`src/rtl/score_display_scan.sv`:
```
// Purpose : binary->BCD scoreboard for two 14-bit scores, scanned onto an 8-digit 7-seg display.
// Latency : display registers follow the inputs 16..31 cycles later; seg/AN are registered, 1 cycle after dig_idx.
// Backpressure: none, free-running. Inputs are sampled once per 16-cycle conversion and ignored in between.
//
// Ports:
//   clk           system clock
//   rst_n         synchronous active-low reset
//   current_score binary score of the active level, shown on digits 0..3 (AN[3:0])
//   high_score    binary high score of the active level, shown on digits 4..7 (AN[7:4])
//   seg           active-low cathodes, seg[0]=a .. seg[6]=g
//   AN            active-low one-hot digit anodes
//   conv_done     one-cycle pulse in the cycle after the display registers update
module score_display_scan #(
    parameter int REFRESH_DIV = 100000
) (
    input  logic        clk,
    input  logic        rst_n,
    input  logic [13:0] current_score,
    input  logic [13:0] high_score,
    output logic [6:0]  seg,
    output logic [7:0]  AN,
    output logic        conv_done
);

    localparam int DIV_W = $clog2(REFRESH_DIV);
    localparam logic [DIV_W-1:0] DIV_LAST = DIV_W'(REFRESH_DIV - 1);
    localparam logic [DIV_W-1:0] DIV_ONE  = DIV_W'(1);

    typedef enum logic [1:0] {
        ST_IDLE,
        ST_SHIFT,
        ST_UPDATE
    } state_t;

    // Anything above four decimal digits is shown as 9999.
    function automatic logic [13:0] saturate(input logic [13:0] v);
        return (v > 14'd9999) ? 14'd9999 : v;
    endfunction

    // Double-dabble correction: every nibble >= 5 gets +3 before the shift.
    function automatic logic [15:0] bcd_adjust(input logic [15:0] b);
        logic [15:0] r;
        r = b;
        for (int i = 0; i < 4; i++) begin
            if (b[i*4 +: 4] >= 4'd5) begin
                r[i*4 +: 4] = b[i*4 +: 4] + 4'd3;
            end
        end
        return r;
    endfunction

    // Active-low gfedcba; out-of-range nibbles blank rather than show garbage.
    function automatic logic [6:0] seg_encode(input logic [3:0] n);
        logic [6:0] s;
        case (n)
            4'd0:    s = 7'h40;
            4'd1:    s = 7'h79;
            4'd2:    s = 7'h24;
            4'd3:    s = 7'h30;
            4'd4:    s = 7'h19;
            4'd5:    s = 7'h12;
            4'd6:    s = 7'h02;
            4'd7:    s = 7'h78;
            4'd8:    s = 7'h00;
            4'd9:    s = 7'h10;
            default: s = 7'h7F;
        endcase
        return s;
    endfunction

    // ------------------------------------------------------------------
    // Converter: IDLE (capture) -> 14 x SHIFT -> UPDATE, 16 cycles total
    // ------------------------------------------------------------------
    state_t      state;
    logic [3:0]  shift_cnt;
    logic [13:0] cur_bin;
    logic [13:0] hi_bin;
    logic [15:0] cur_acc;
    logic [15:0] hi_acc;
    logic [15:0] cur_bcd;
    logic [15:0] hi_bcd;

    logic [15:0] cur_adj;
    logic [15:0] hi_adj;
    logic [29:0] cur_shift;
    logic [29:0] hi_shift;

    // {bcd, bin} is treated as one register pair shifted left as a whole.
    always_comb begin
        cur_adj   = bcd_adjust(cur_acc);
        hi_adj    = bcd_adjust(hi_acc);
        cur_shift = {cur_adj, cur_bin} << 1;
        hi_shift  = {hi_adj, hi_bin} << 1;
    end

    always_ff @(posedge clk) begin
        if (!rst_n) begin
            state     <= ST_IDLE;
            shift_cnt <= 4'd0;
            cur_bin   <= 14'd0;
            hi_bin    <= 14'd0;
            cur_acc   <= 16'd0;
            hi_acc    <= 16'd0;
            cur_bcd   <= 16'd0;
            hi_bcd    <= 16'd0;
            conv_done <= 1'b0;
        end else begin
            conv_done <= 1'b0;
            case (state)
                ST_IDLE: begin
                    cur_bin   <= saturate(current_score);
                    hi_bin    <= saturate(high_score);
                    cur_acc   <= 16'd0;
                    hi_acc    <= 16'd0;
                    shift_cnt <= 4'd0;
                    state     <= ST_SHIFT;
                end
                ST_SHIFT: begin
                    cur_acc   <= cur_shift[29:14];
                    cur_bin   <= cur_shift[13:0];
                    hi_acc    <= hi_shift[29:14];
                    hi_bin    <= hi_shift[13:0];
                    shift_cnt <= shift_cnt + 4'd1;
                    if (shift_cnt == 4'd13) begin
                        state <= ST_UPDATE;
                    end
                end
                ST_UPDATE: begin
                    cur_bcd   <= cur_acc;
                    hi_bcd    <= hi_acc;
                    conv_done <= 1'b1;
                    state     <= ST_IDLE;
                end
                default: begin
                    state <= ST_IDLE;
                end
            endcase
        end
    end

    // ------------------------------------------------------------------
    // Digit selection and leading-zero blanking
    // ------------------------------------------------------------------
    logic [DIV_W-1:0] div_cnt;
    logic [2:0]       dig_idx;
    logic [15:0]      grp;
    logic [3:0]       nib;
    logic             lead_zero;
    logic [6:0]       digit_seg;

    always_comb begin
        grp = dig_idx[2] ? hi_bcd : cur_bcd;
        nib = grp[{dig_idx[1:0], 2'b00} +: 4];
        // Blank when this digit and every higher digit in its group is zero;
        // the ones digit always shows, so a zero score reads "0".
        case (dig_idx[1:0])
            2'd1:    lead_zero = (grp[15:4] == 12'd0);
            2'd2:    lead_zero = (grp[15:8] == 8'd0);
            2'd3:    lead_zero = (grp[15:12] == 4'd0);
            default: lead_zero = 1'b0;
        endcase
        digit_seg = lead_zero ? 7'h7F : seg_encode(nib);
    end

    // ------------------------------------------------------------------
    // Scan: each digit held REFRESH_DIV cycles. AN and seg are registered
    // from the same dig_idx so cathodes and anode switch together.
    // ------------------------------------------------------------------
    always_ff @(posedge clk) begin
        if (!rst_n) begin
            div_cnt <= '0;
            dig_idx <= 3'd0;
            seg     <= 7'h7F;
            AN      <= 8'hFF;
        end else begin
            if (div_cnt == DIV_LAST) begin
                div_cnt <= '0;
                dig_idx <= dig_idx + 3'd1;
            end else begin
                div_cnt <= div_cnt + DIV_ONE;
            end
            AN  <= ~(8'd1 << dig_idx);
            seg <= digit_seg;
        end
    end

endmodule

```
`config.mk`:
```
export PLATFORM = asap7
export DESIGN_NAME = score_display_scan
export DESIGN_NICKNAME = d
export VERILOG_FILES = /design/src/rtl/score_display_scan.sv
export SDC_FILE = /design/constraint.sdc
export NUM_CORES = 1
export LEC_CHECK = 0
export BUFFER_PORTS_ARGS = -buffer_cell BUFx2_ASAP7_75t_R
export CORE_MARGIN = 1.5
export CORE_UTILIZATION = 45
export CORNER = TC
export DETAILED_ROUTE_END_ITERATION = 7
export PLACE_DENSITY = 0.76
export REMOVE_ABC_BUFFERS = 1
export SLEW_MARGIN = 25
export SYNTH_ARGS = -nofsm -noshare
export SYNTH_HDL_FRONTEND = slang
export SYNTH_SLANG_ARGS = --single-unit
```
`constraint.sdc`:
```
# times in ps, capacitances in fF
create_clock -name clk -period 380 [get_ports clk]
set_input_delay 38 -clock clk [delete_from_list [all_inputs] [get_ports clk]]
set_output_delay 38 -clock clk [all_outputs]
set_load 2 [all_outputs]
```
; Word-level counts from Yosys, hierarchy flattened
; Memory sizes are Yosys's and may differ from the RTL's. A register that Yosys moved wholly into a read port is not among the register bits.
; Index checks and enable logic that the tools add are counted.
[totals]
ff_bits = 127
rom_bits = 112
in_bits = 30
out_inout_bits = 16
wordCells = 73
memories = 1
[classes]
add_sub_neg = 11
magnitude_cmp = 10
eq_ne = 8
n_shift = 2
mux = 20
bitwise = 2
reduce_logical = 7
[mem_list]
columns = memory, depth, word_bits, read_ports, rd_clocked_by_memory_dff, write_ports, line_no
row1 = (no name shown), 16, 7, 1, 1, 0, 55  ; case (n)
[op_table]
columns = cell, n
row1 = $pmux 16 s2, 2
row2 = $pmux 14 s2, 2
row3 = $ge 4x3->1 const B, 8
row4 = $gt 14x14->1 const B, 2
row5 = $mux 14, 2
row6 = $add 4x2->4 const B, 6
row7 = $mux 4, 6
row8 = $add 17x1->17 const B, 1
row9 = $eq 17x17->1 const B, 1
row10 = $mux 16, 1
row11 = $shiftx 16x5->4, 1
row12 = $logic_not 12->1, 1
row13 = $logic_not 8->1, 1
row14 = $not 8->8, 1
row15 = $pmux 4 s2, 1
row16 = $shl 1x3->8 const A, 1
row17 = $add 3x2->3 const B, 2
row18 = $eq 2x2->1 const B, 3
row19 = $mux 3, 2
row20 = $add 4x1->4 const B, 1
row21 = $eq 2x1->1 const B, 2
row22 = $eq 4x4->1 const B, 1
row23 = $logic_not 4->1, 1
row24 = $pmux 2 s2, 1
row25 = other kinds (9), 10

; Depth between registers and ports, before layout
; Gate-level depths: netlist (run 1).
[logic_depth]
depth_word = 4
ltp_mapped = 8
mapped_depth_nobuf = 6

; Worst setup path before layout (run 1)
; No wires, ideal clock.
[synth_timing]
kind = register to register
startpoint = register div_cnt[0]
endpoint = register div_cnt[16]
setup_ps = 15.0
arrival_ps = 322.6
t_required_ps = 365.0
path_slack_ps = 42.4
path_stages_with_launch = 7
period_less_slack_ps = 337.6
cell_sequence = DFFHQNx1 -> OR5x1 -> OR5x1 -> OR3x1 -> OR3x1 -> XOR2x2 -> AND2x4
[synth_via]
elab_chain_len = 2
[synth_rtl]
columns = item, line_no
row1 = start: declaration, 144  ; logic [DIV_W-1:0] div_cnt;
row2 = start signal: assignment, 180  ; div_cnt <= div_cnt + DIV_ONE;
row3 = "parallel branches: the longest is 2 deep, another holds $add 17x1->17", -
; Several ways; the timed one is not identified.
; A chain may end at the register's enable or synchronous reset.

; Worst setup path in the final report (run 1)
; Same ends and word-level chain as after synthesis.

==> flow_metrics.tcl, run 1 <==
set metrics [dict create \
    drc 0 \
    yosysTopAreaCell "DFFHQNx1" \
    wl_m4_um 133 \
    peakVddDrop_uv 3760 \
    crit_type "flip-flop to flip-flop" \
    critPathArrivalTime_ps 404 \
    syn-cell-area_um2 93.6 \
    ff_latch_area_um2 39.1 \
    worst_path_dominant_cell_family "simple AND/OR/NAND/NOR gates" \
    numCtsBuffers 17 \
    yosysSeqAreaShare_pct 41.7 \
    cts_sinks 134 \
    crit_fanout 6 \
    antenna_cells 0 \
    m3_length_um 784 \
    critPathRequiredTime_ps 451 \
    netlist_instances 729 \
    portBuffers 45 \
    hold_viol 0 \
    pin_count 46 \
    core_area_um2 202 \
    post_dp_cell_area_um2 98.0 \
    status "finished, final reports clean" \
    crit_chain "OR5x1 > OR5x1 > OR3x1 > OR3x1 > XOR2x2 > AND2x4" \
    wl_mm 1.62 \
    period_share_pct 87.5 \
    tritoncts "done" \
    initial_core_util_pct 46.4 \
    ctsRootBufferMaster "BUFx4" \
    relSlewSlack_pct 65.8 \
    dr.pass1.iters 5 \
    slowest_stage "DFFHQNx1" \
    drive_gt1_share_pct 30.8 \
    ys_types 32 \
    rsz0062_at_grt "no" \
    hpwl_mm 1.12 \
    fillCellCount 988 \
    grt_pass1_wl_mm 2.64 \
    ys_top_cells_by_area "DFFHQNx1 (42%), OA211x2 (8.3%), NAND2x1 (6.7%)" \
    drtIter0Drc 278 \
    die_area_um2 304 \
    final_max_slew_viol_count 0 \
    ys_ff_latch 134 \
    max_freq_mhz 3010 \
    crit_buf_inv 0 \
    powerDensity_mw_per_mm2 9100 \
    grt_max_degree 56 \
    highest_layer "M5" \
    mostFrequentLayoutCells "DFFHQNx1 (134), INVx1 (102), NAND2x1 (72)" \
    multiInputGateArea_um2 46.7 \
    synth_top_area_share_pct 41.7 \
    final.setup.tns_ps 0 \
    power.leakage_nw 101 \
    period_minus_slack_ps 333 \
    syn2layout_area_growth_pct 11.7 \
    overflow 0 \
    layout_commonest_cell "DFFHQNx1" \
    nNetsFinal 802 \
    vias 6356 \
    wl_per_cell_um 1.82 \
    cap_viol_max_count 0 \
    avgSynthCellArea_um2 0.128 \
    fin_skew_ps 5.27 \
    synth_flop_cell "DFFHQNx1" \
    clock_latency_ps 84 \
    gp_congestion 0.549 \
    post_cts_resized 0 \
    die_x_um 17.4 \
    ant_nets 0 \
    cts_setup_buffers 0 \
    track_usage_pct 6.48 \
    startpoint_type "flip-flop" \
    final_core_util_pct 51.8 \
    endpoint_kind "flip-flop" \
    clockBufferDepth 2 \
    die_h_um 17.4 \
    setup_viol 0 \
    cts_max_level 4 \
    slowest_delay_ps 67 \
    cts_hold_buf 9 \
    num_rows 52 \
    grt_pass1_vias 5764 \
    clkSlewWorstSetupHoldPaths_ps 15 \
    hold_path_class "input pin to flip-flop" \
    via_per_inst 7.15 \
    async_flop_share_pct 0 \
    ys_warn_count 1 \
    worst_pin_slew_ps 110 \
    wl_m2_um 687 \
    design_area_um2 105 \
]
## tightest hold or removal path, cell delays in order
cell and delay [ps]:
BUFx2 18, INVx1 11, OA211x2 26, AOI211x1 9
## state kept, by name (all words and copies together), names as in the netlist
register / cells
cur_acc: 16
cur_bin: 14
shift_cnt: 4
hi_acc: 16
cur_bcd: 16
dig_idx: 3
AN: 8
conv_done: 1
div_cnt: 17
seg: 7
hi_bin: 14
hi_bcd: 16
state: 2
## layout make-up
class	instances	share of cell area (%)
inverter	103	4.32
clock inverter	11	0.934
multi-input combinational	447	44.7
clock buffer	21	4.67
sequential	134	37.4
tap	104	2.90
timing repair buffer	69	5.08
## power breakdown
| part | internal, W | switching, W | total, W |
|---|---|---|---|
| clock | 0.000288 | 0.000182 | 0.000470 |
| combinational | 0.0000247 | 0.0000235 | 0.0000483 |
| sequential | 0.000427 | 0.00000572 | 0.000433 |
| total | 0.000740 | 0.000211 | 0.000951 |
## kinds of logic (layout without fill, tap and decap cells)
kind of cell	Yosys count	after routing	share of synthesized area, %
compound gates	235	235	28.5
buf+inv	148	204	8.32
simple gates	200	200	19.4
xor+xnor	12	12	2.06
flops	134	134	41.7
## synthesized netlist by cell type (all sizes together) (3+ instances only)
cell type  instances
AOI21              6
DFFHQN           134
OR5                4
OA22               5
AND3              28
AO21              68
AO221             16
OR3               18
XNOR2              9
AO32              28
NOR2              20
XOR2               3
AOI211             6
OAI22              4
OA211             67
AND2              21
OA21              18
OR4                7
INV              103
AND4              12
OAI21             11
NAND2             72
BUF               45
OR2               14
## through the flow
stage	hold slack [ps]	cells	total power, W	setup slack, ps
2_1_floorplan	39.9	684	0.000477	-215
4_1_cts	3.03	889	0.000955	49.1
3_3_place_gp	54.9	848	0.000493	53.1
6_report	4.28	889	0.000951	47.5
3_5_place_dp	54.4	848	0.000493	49.2
5_1_grt	3.55	889	0.000972	38.2
## routing by layer
layer  vias to the layer above  GRT usage [%]
M1                        2651              -
M2                        3390           15.3
M4                          17           2.56
M5                           0           1.16
M6                           0              0
M7                           -              0
M3                         298           12.6
## worst paths after layout
check	slack, ps	from	to	cells after the start
setup / recovery	47	div_cnt[0]	div_cnt[16]	6
hold / removal	4	high_score[13]	hi_bin[13]	4
setup reg to reg	47	div_cnt[0]	div_cnt[16]	6
hold reg to reg	51	hi_bin[13]	hi_acc[0]	1
Note: power is estimated with default switching activity, not from simulation.
==> run 2, diff against run 1 <==
CTS_BUF_LIST = BUFx2_ASAP7_75t_R   (was default)
==> run 2 against run 1 <==
  * Sequential share of layout area increased by 0.57 points
  * Design area decreased by 1.5%
  * Cell count increased by 2.7%
  * Global-route usage about the same
  * Register-to-register slack got worse by 2 ps
  * Clock-buffer cell count decreased by 4
  * Clock power decreased by 50%
  * Worst setup slack got worse by 2.5 ps
==> flow_metrics.tcl, run 2 (synthesis results as in run 1) <==
set metrics [dict create \
    endpoint_kind "flip-flop" \
    clock_latency_ps 85 \
    overflow 0 \
    max_freq_mhz 2980 \
    grt_max_degree 56 \
    peakVddDrop_uv 1950 \
    worst_pin_slew_ps 111 \
    tritoncts "done" \
    antenna_cells 0 \
    largest_register_ffs 17 \
    core_area_um2 202 \
    initial_core_util_pct 46.4 \
    syn2layout_area_growth_pct 10.0 \
    grt_pass1_wl_mm 2.64 \
    numCtsBuffers 17 \
    via_per_inst 7.15 \
    wl_m2_um 697 \
    crit_type "flip-flop to flip-flop" \
    slowest_delay_ps 73 \
    clkSlewWorstSetupHoldPaths_ps 39 \
    crit_chain "OR5x1 > OR5x1 > OR3x1 > OR3x1 > XOR2x2 > AND2x4" \
    die_h_um 17.4 \
    status "finished, final reports clean" \
    post_dp_cell_area_um2 98.0 \
    portBuffers 45 \
    cts_max_level 4 \
    wl_mm 1.64 \
    critPathRequiredTime_ps 454 \
    gp_congestion 0.549 \
    cts_setup_buffers 0 \
    clockBufferDepth 2 \
    final_cells 913 \
    wl_per_cell_um 1.79 \
    powerDensity_mw_per_mm2 6920 \
    crit_fanout 6 \
    die_x_um 17.4 \
    num_rows 52 \
    setup_viol 0 \
    final_max_slew_viol_count 0 \
    cts_sinks 134 \
    drive_gt1_share_pct 32.9 \
    nNetsFinal 826 \
    slowest_stage "DFFHQNx1" \
    period_share_pct 88.2 \
    drtIter0Drc 270 \
    dr.pass1.iters 4 \
    layout_commonest_cell "DFFHQNx1" \
    rsz0062_at_grt "no" \
    period_minus_slack_ps 335 \
    power.leakage_nw 96.6 \
    hold_viol 0 \
    startpoint_type "flip-flop" \
    final.setup.tns_ps 0 \
    ant_nets 0 \
    regMostFlops "div_cnt" \
    cap_viol_max_count 0 \
    relSlewSlack_pct 65.4 \
    pin_count 46 \
    fin_skew_ps 7.80 \
    m3_length_um 787 \
    hold_path_class "input pin to flip-flop" \
    ctsRootBufferMaster "BUFx2" \
    hpwl_mm 1.12 \
    die_area_um2 304 \
    drc 0 \
    design_area_um2 103 \
    critPathArrivalTime_ps 409 \
    highest_layer "M5" \
    dp.cells 848 \
    grt_pass1_vias 5790 \
    mostFrequentLayoutCells "DFFHQNx1 (134), INVx1 (102), BUFx2 (95)" \
    track_usage_pct 6.46 \
    wl_m4_um 133 \
    vias 6524 \
]
## run 2: changes by cell type in the layout (fill, tap and decap cells not counted), sizes merged
cell,before,now
INV,114,118
BUF,90,110
## run 2: final timing paths
kind	from	to	slack (ps)	cells after the start
max	div_cnt[0]	div_cnt[16]	45	6
min	high_score[4]	hi_bin[4]	7	3
max reg2reg	div_cnt[0]	div_cnt[16]	45	6
min reg2reg	hi_bin[13]	hi_acc[0]	49	1
## run 2: area by class of cell
cell class              count  area [um2]
clock inverters            15        1.30
fillers                  1001        98.7
well taps                 104        3.03
clock buffers              17        1.24
inverters                 103        4.52
repair buffers             93        7.06
flip-flops and latches    134        39.1
multi-input cells         447        46.7
## run 2: what timing repair did
action | in CTS | in global routing
hold buffers | 18 | 15
gates resized for setup | 0 | 0
hold endpoints to repair | 21 | 15
## run 2: layer usage
metal,track usage [%],vias to the layer above
M7,0,-
M6,0,0
M5,1.31,0
M4,2.38,24
M3,12.4,309
M2,15.4,3492
M1,-,2699
## run 2: power breakdown
part	internal (W)	total, W	switching, W
clock network	0.0000644	0.000233	0.000168
logic	0.0000277	0.0000524	0.0000247
registers	0.000422	0.000427	0.00000574
## run 2: critical path, delay by kind of cell (launching register included)
family | cells | cell delay [ps]
simple gates | 5 | 215
flops | 1 | 73
xor+xnor | 1 | 37
## run 2: stage by stage
stage	util (%)	total power (W)	setup slack (ps)	hold slack, ps
detailed placement	48.6	0.000493	49.2	54.4
CTS	50.5	0.000713	45.4	0.681
global route	51.1	0.000732	34.2	0.187
finish	51.1	0.000712	45.0	7.28
global placement	48.6	0.000493	53.1	54.9
floorplan	-	0.000477	-215	39.9
==> run 3, diff against run 2 <==
CORE_UTILIZATION = 46   (was 45)
PLACE_DENSITY = 0.77   (was 0.76)
==> run 3 against run 2 <==
  * First-iteration DRC count down 24%
  * Non-clock buffer count down 10
  * Combinational power shrank 3%
  * Cell count decreased by 1.2%
  * Worst setup slack gained 0.76 ps
  * Fmax up 0.23%
  * Sequential share of layout area is 0.39 points higher
  * Critical path depth unchanged
  * Total power is 3.6% lower
  * Critical path type unchanged
  * Critical endpoint unchanged
==> flow_metrics.tcl, run 3 (synthesis results as in run 1) <==
set metrics [dict create \
    status "finished, final reports clean" \
    core_area_um2 199 \
    final_max_slew_viol_count 0 \
    grt_max_degree 53 \
    die_h_um 17.3 \
    post_cts_resized 0 \
    die_area_um2 298 \
    crit_type "flip-flop to flip-flop" \
    antenna_cells 0 \
    ctsRootBufferMaster "BUFx2" \
    fin_skew_ps 8.20 \
    numCtsBuffers 17 \
    clkSlewWorstSetupHoldPaths_ps 37 \
    final_cells 902 \
    endpoint_kind "flip-flop" \
    period_share_pct 88.0 \
    via_per_inst 7.23 \
    mostFrequentLayoutCells "DFFHQNx1 (134), INVx1 (102), BUFx2 (87)" \
    startpoint_type "flip-flop" \
    clock_latency_ps 83 \
    rsz0062_at_grt "no" \
    worst_pin_slew_ps 107 \
    cts_setup_buffers 0 \
    vias 6520 \
    critPathArrivalTime_ps 406 \
    wl_m2_um 660 \
    gp_congestion 0.547 \
    setup_viol 0 \
    peakVddDrop_uv 1990 \
    dp.cells 847 \
    grt_pass1_wl_mm 2.66 \
    regMostFlops "div_cnt" \
    final_core_util_pct 51.1 \
    wl_m4_um 150 \
    largest_register_ffs 17 \
    nNetsFinal 816 \
    drtIter0Drc 205 \
    pin_count 46 \
    portBuffers 45 \
    initial_core_util_pct 46.9 \
    clockBufferDepth 2 \
    dr.pass1.iters 4 \
    critPathRequiredTime_ps 452 \
    num_rows 52 \
    syn2layout_area_growth_pct 8.89 \
    drive_gt1_share_pct 32.0 \
    crit_fanout 6 \
    hpwl_mm 1.13 \
    wl_mm 1.62 \
    tritoncts "done" \
    cts_sinks 134 \
    grt_pass1_vias 5916 \
    ant_nets 0 \
    hold_viol 0 \
    overflow 0 \
    m3_length_um 798 \
    cts_max_level 4 \
    powerDensity_mw_per_mm2 6730 \
    max_freq_mhz 2990 \
    track_usage_pct 6.55 \
    final.setup.tns_ps 0 \
    hold_path_class "input pin to flip-flop" \
    cts_hold_buf 12 \
    period_minus_slack_ps 334 \
    cap_viol_max_count 0 \
    power.leakage_nw 95.5 \
    layout_commonest_cell "DFFHQNx1" \
    die_x_um 17.3 \
    relSlewSlack_pct 66.6 \
    drc 0 \
    total_power_w 0.000686 \
    wl_per_cell_um 1.80 \
]
## run 3: changes by cell type in the layout (fill, tap and decap cells not counted), moves of 2 or more
| cell | change |
|---|---|
| INVx5 | -3 |
| INVx6 | -2 |
| BUFx3 | -2 |
| INVx2 | +8 |
| BUFx2 | -8 |
| INVx3 | -6 |
## run 3: metrics by stage
step	area (um2)	hold slack, ps	worst slack [ps]
3_5_place_dp	98.0	54.4	47.1
6_report	102	8.81	45.7
2_1_floorplan	90.3	39.9	-215
3_3_place_gp	98.0	54.8	52.9
5_1_grt	102	0.697	38.1
4_1_cts	101	0.455	45.6
## run 3: path summary, 6_finish.rpt
path,slack [ps],cells past startpoint,endpoint,from
max,46,6,div_cnt[16],div_cnt[0]
min reg2reg,54,1,cur_acc[0],cur_bin[13]
min,9,3,cur_bin[4],current_score[4]
max reg2reg,46,6,div_cnt[16],div_cnt[0]
## run 3: area by class of cell
class                      count  area (um2)
fill                         969        97.5
multi-input combinational    447        46.7
sequential                   134        39.1
timing repair buffer          83        6.37
inverter                     103        4.52
tap                          104        3.03
clock buffer                  18        1.31
clock inverter                13       0.875
## run 3: power by group
group / switching, W / leakage, nW / internal, W
Combinational: 0.0000242 / 63.8 / 0.0000264
Sequential: 0.00000598 / 29.5 / 0.000422
Clock: 0.000150 / 2.10 / 0.0000580
Total: 0.000180 / 95.5 / 0.000506
## run 3: routing by layer
| layer | track usage (%) | up-vias | share of wire [%] |
|---|---|---|---|
| M4 | 2.79 | 18 | 9.2 |
| M6 | 0 | 0 | 0 |
| M3 | 12.9 | 300 | 49 |
| M7 | 0 | - | 0 |
| M2 | 15.0 | 3522 | 41 |
| M5 | 1.16 | 2 | 0.86 |
| M1 | - | 2678 | - |
## run 3: worst max-delay path: stages (launching register included)
cell,delay [ps]
DFFHQNx1,72
OR5x1,65
OR5x1,56
OR3x1,40
OR3x1,37
XOR2x2,36
AND2x4,18
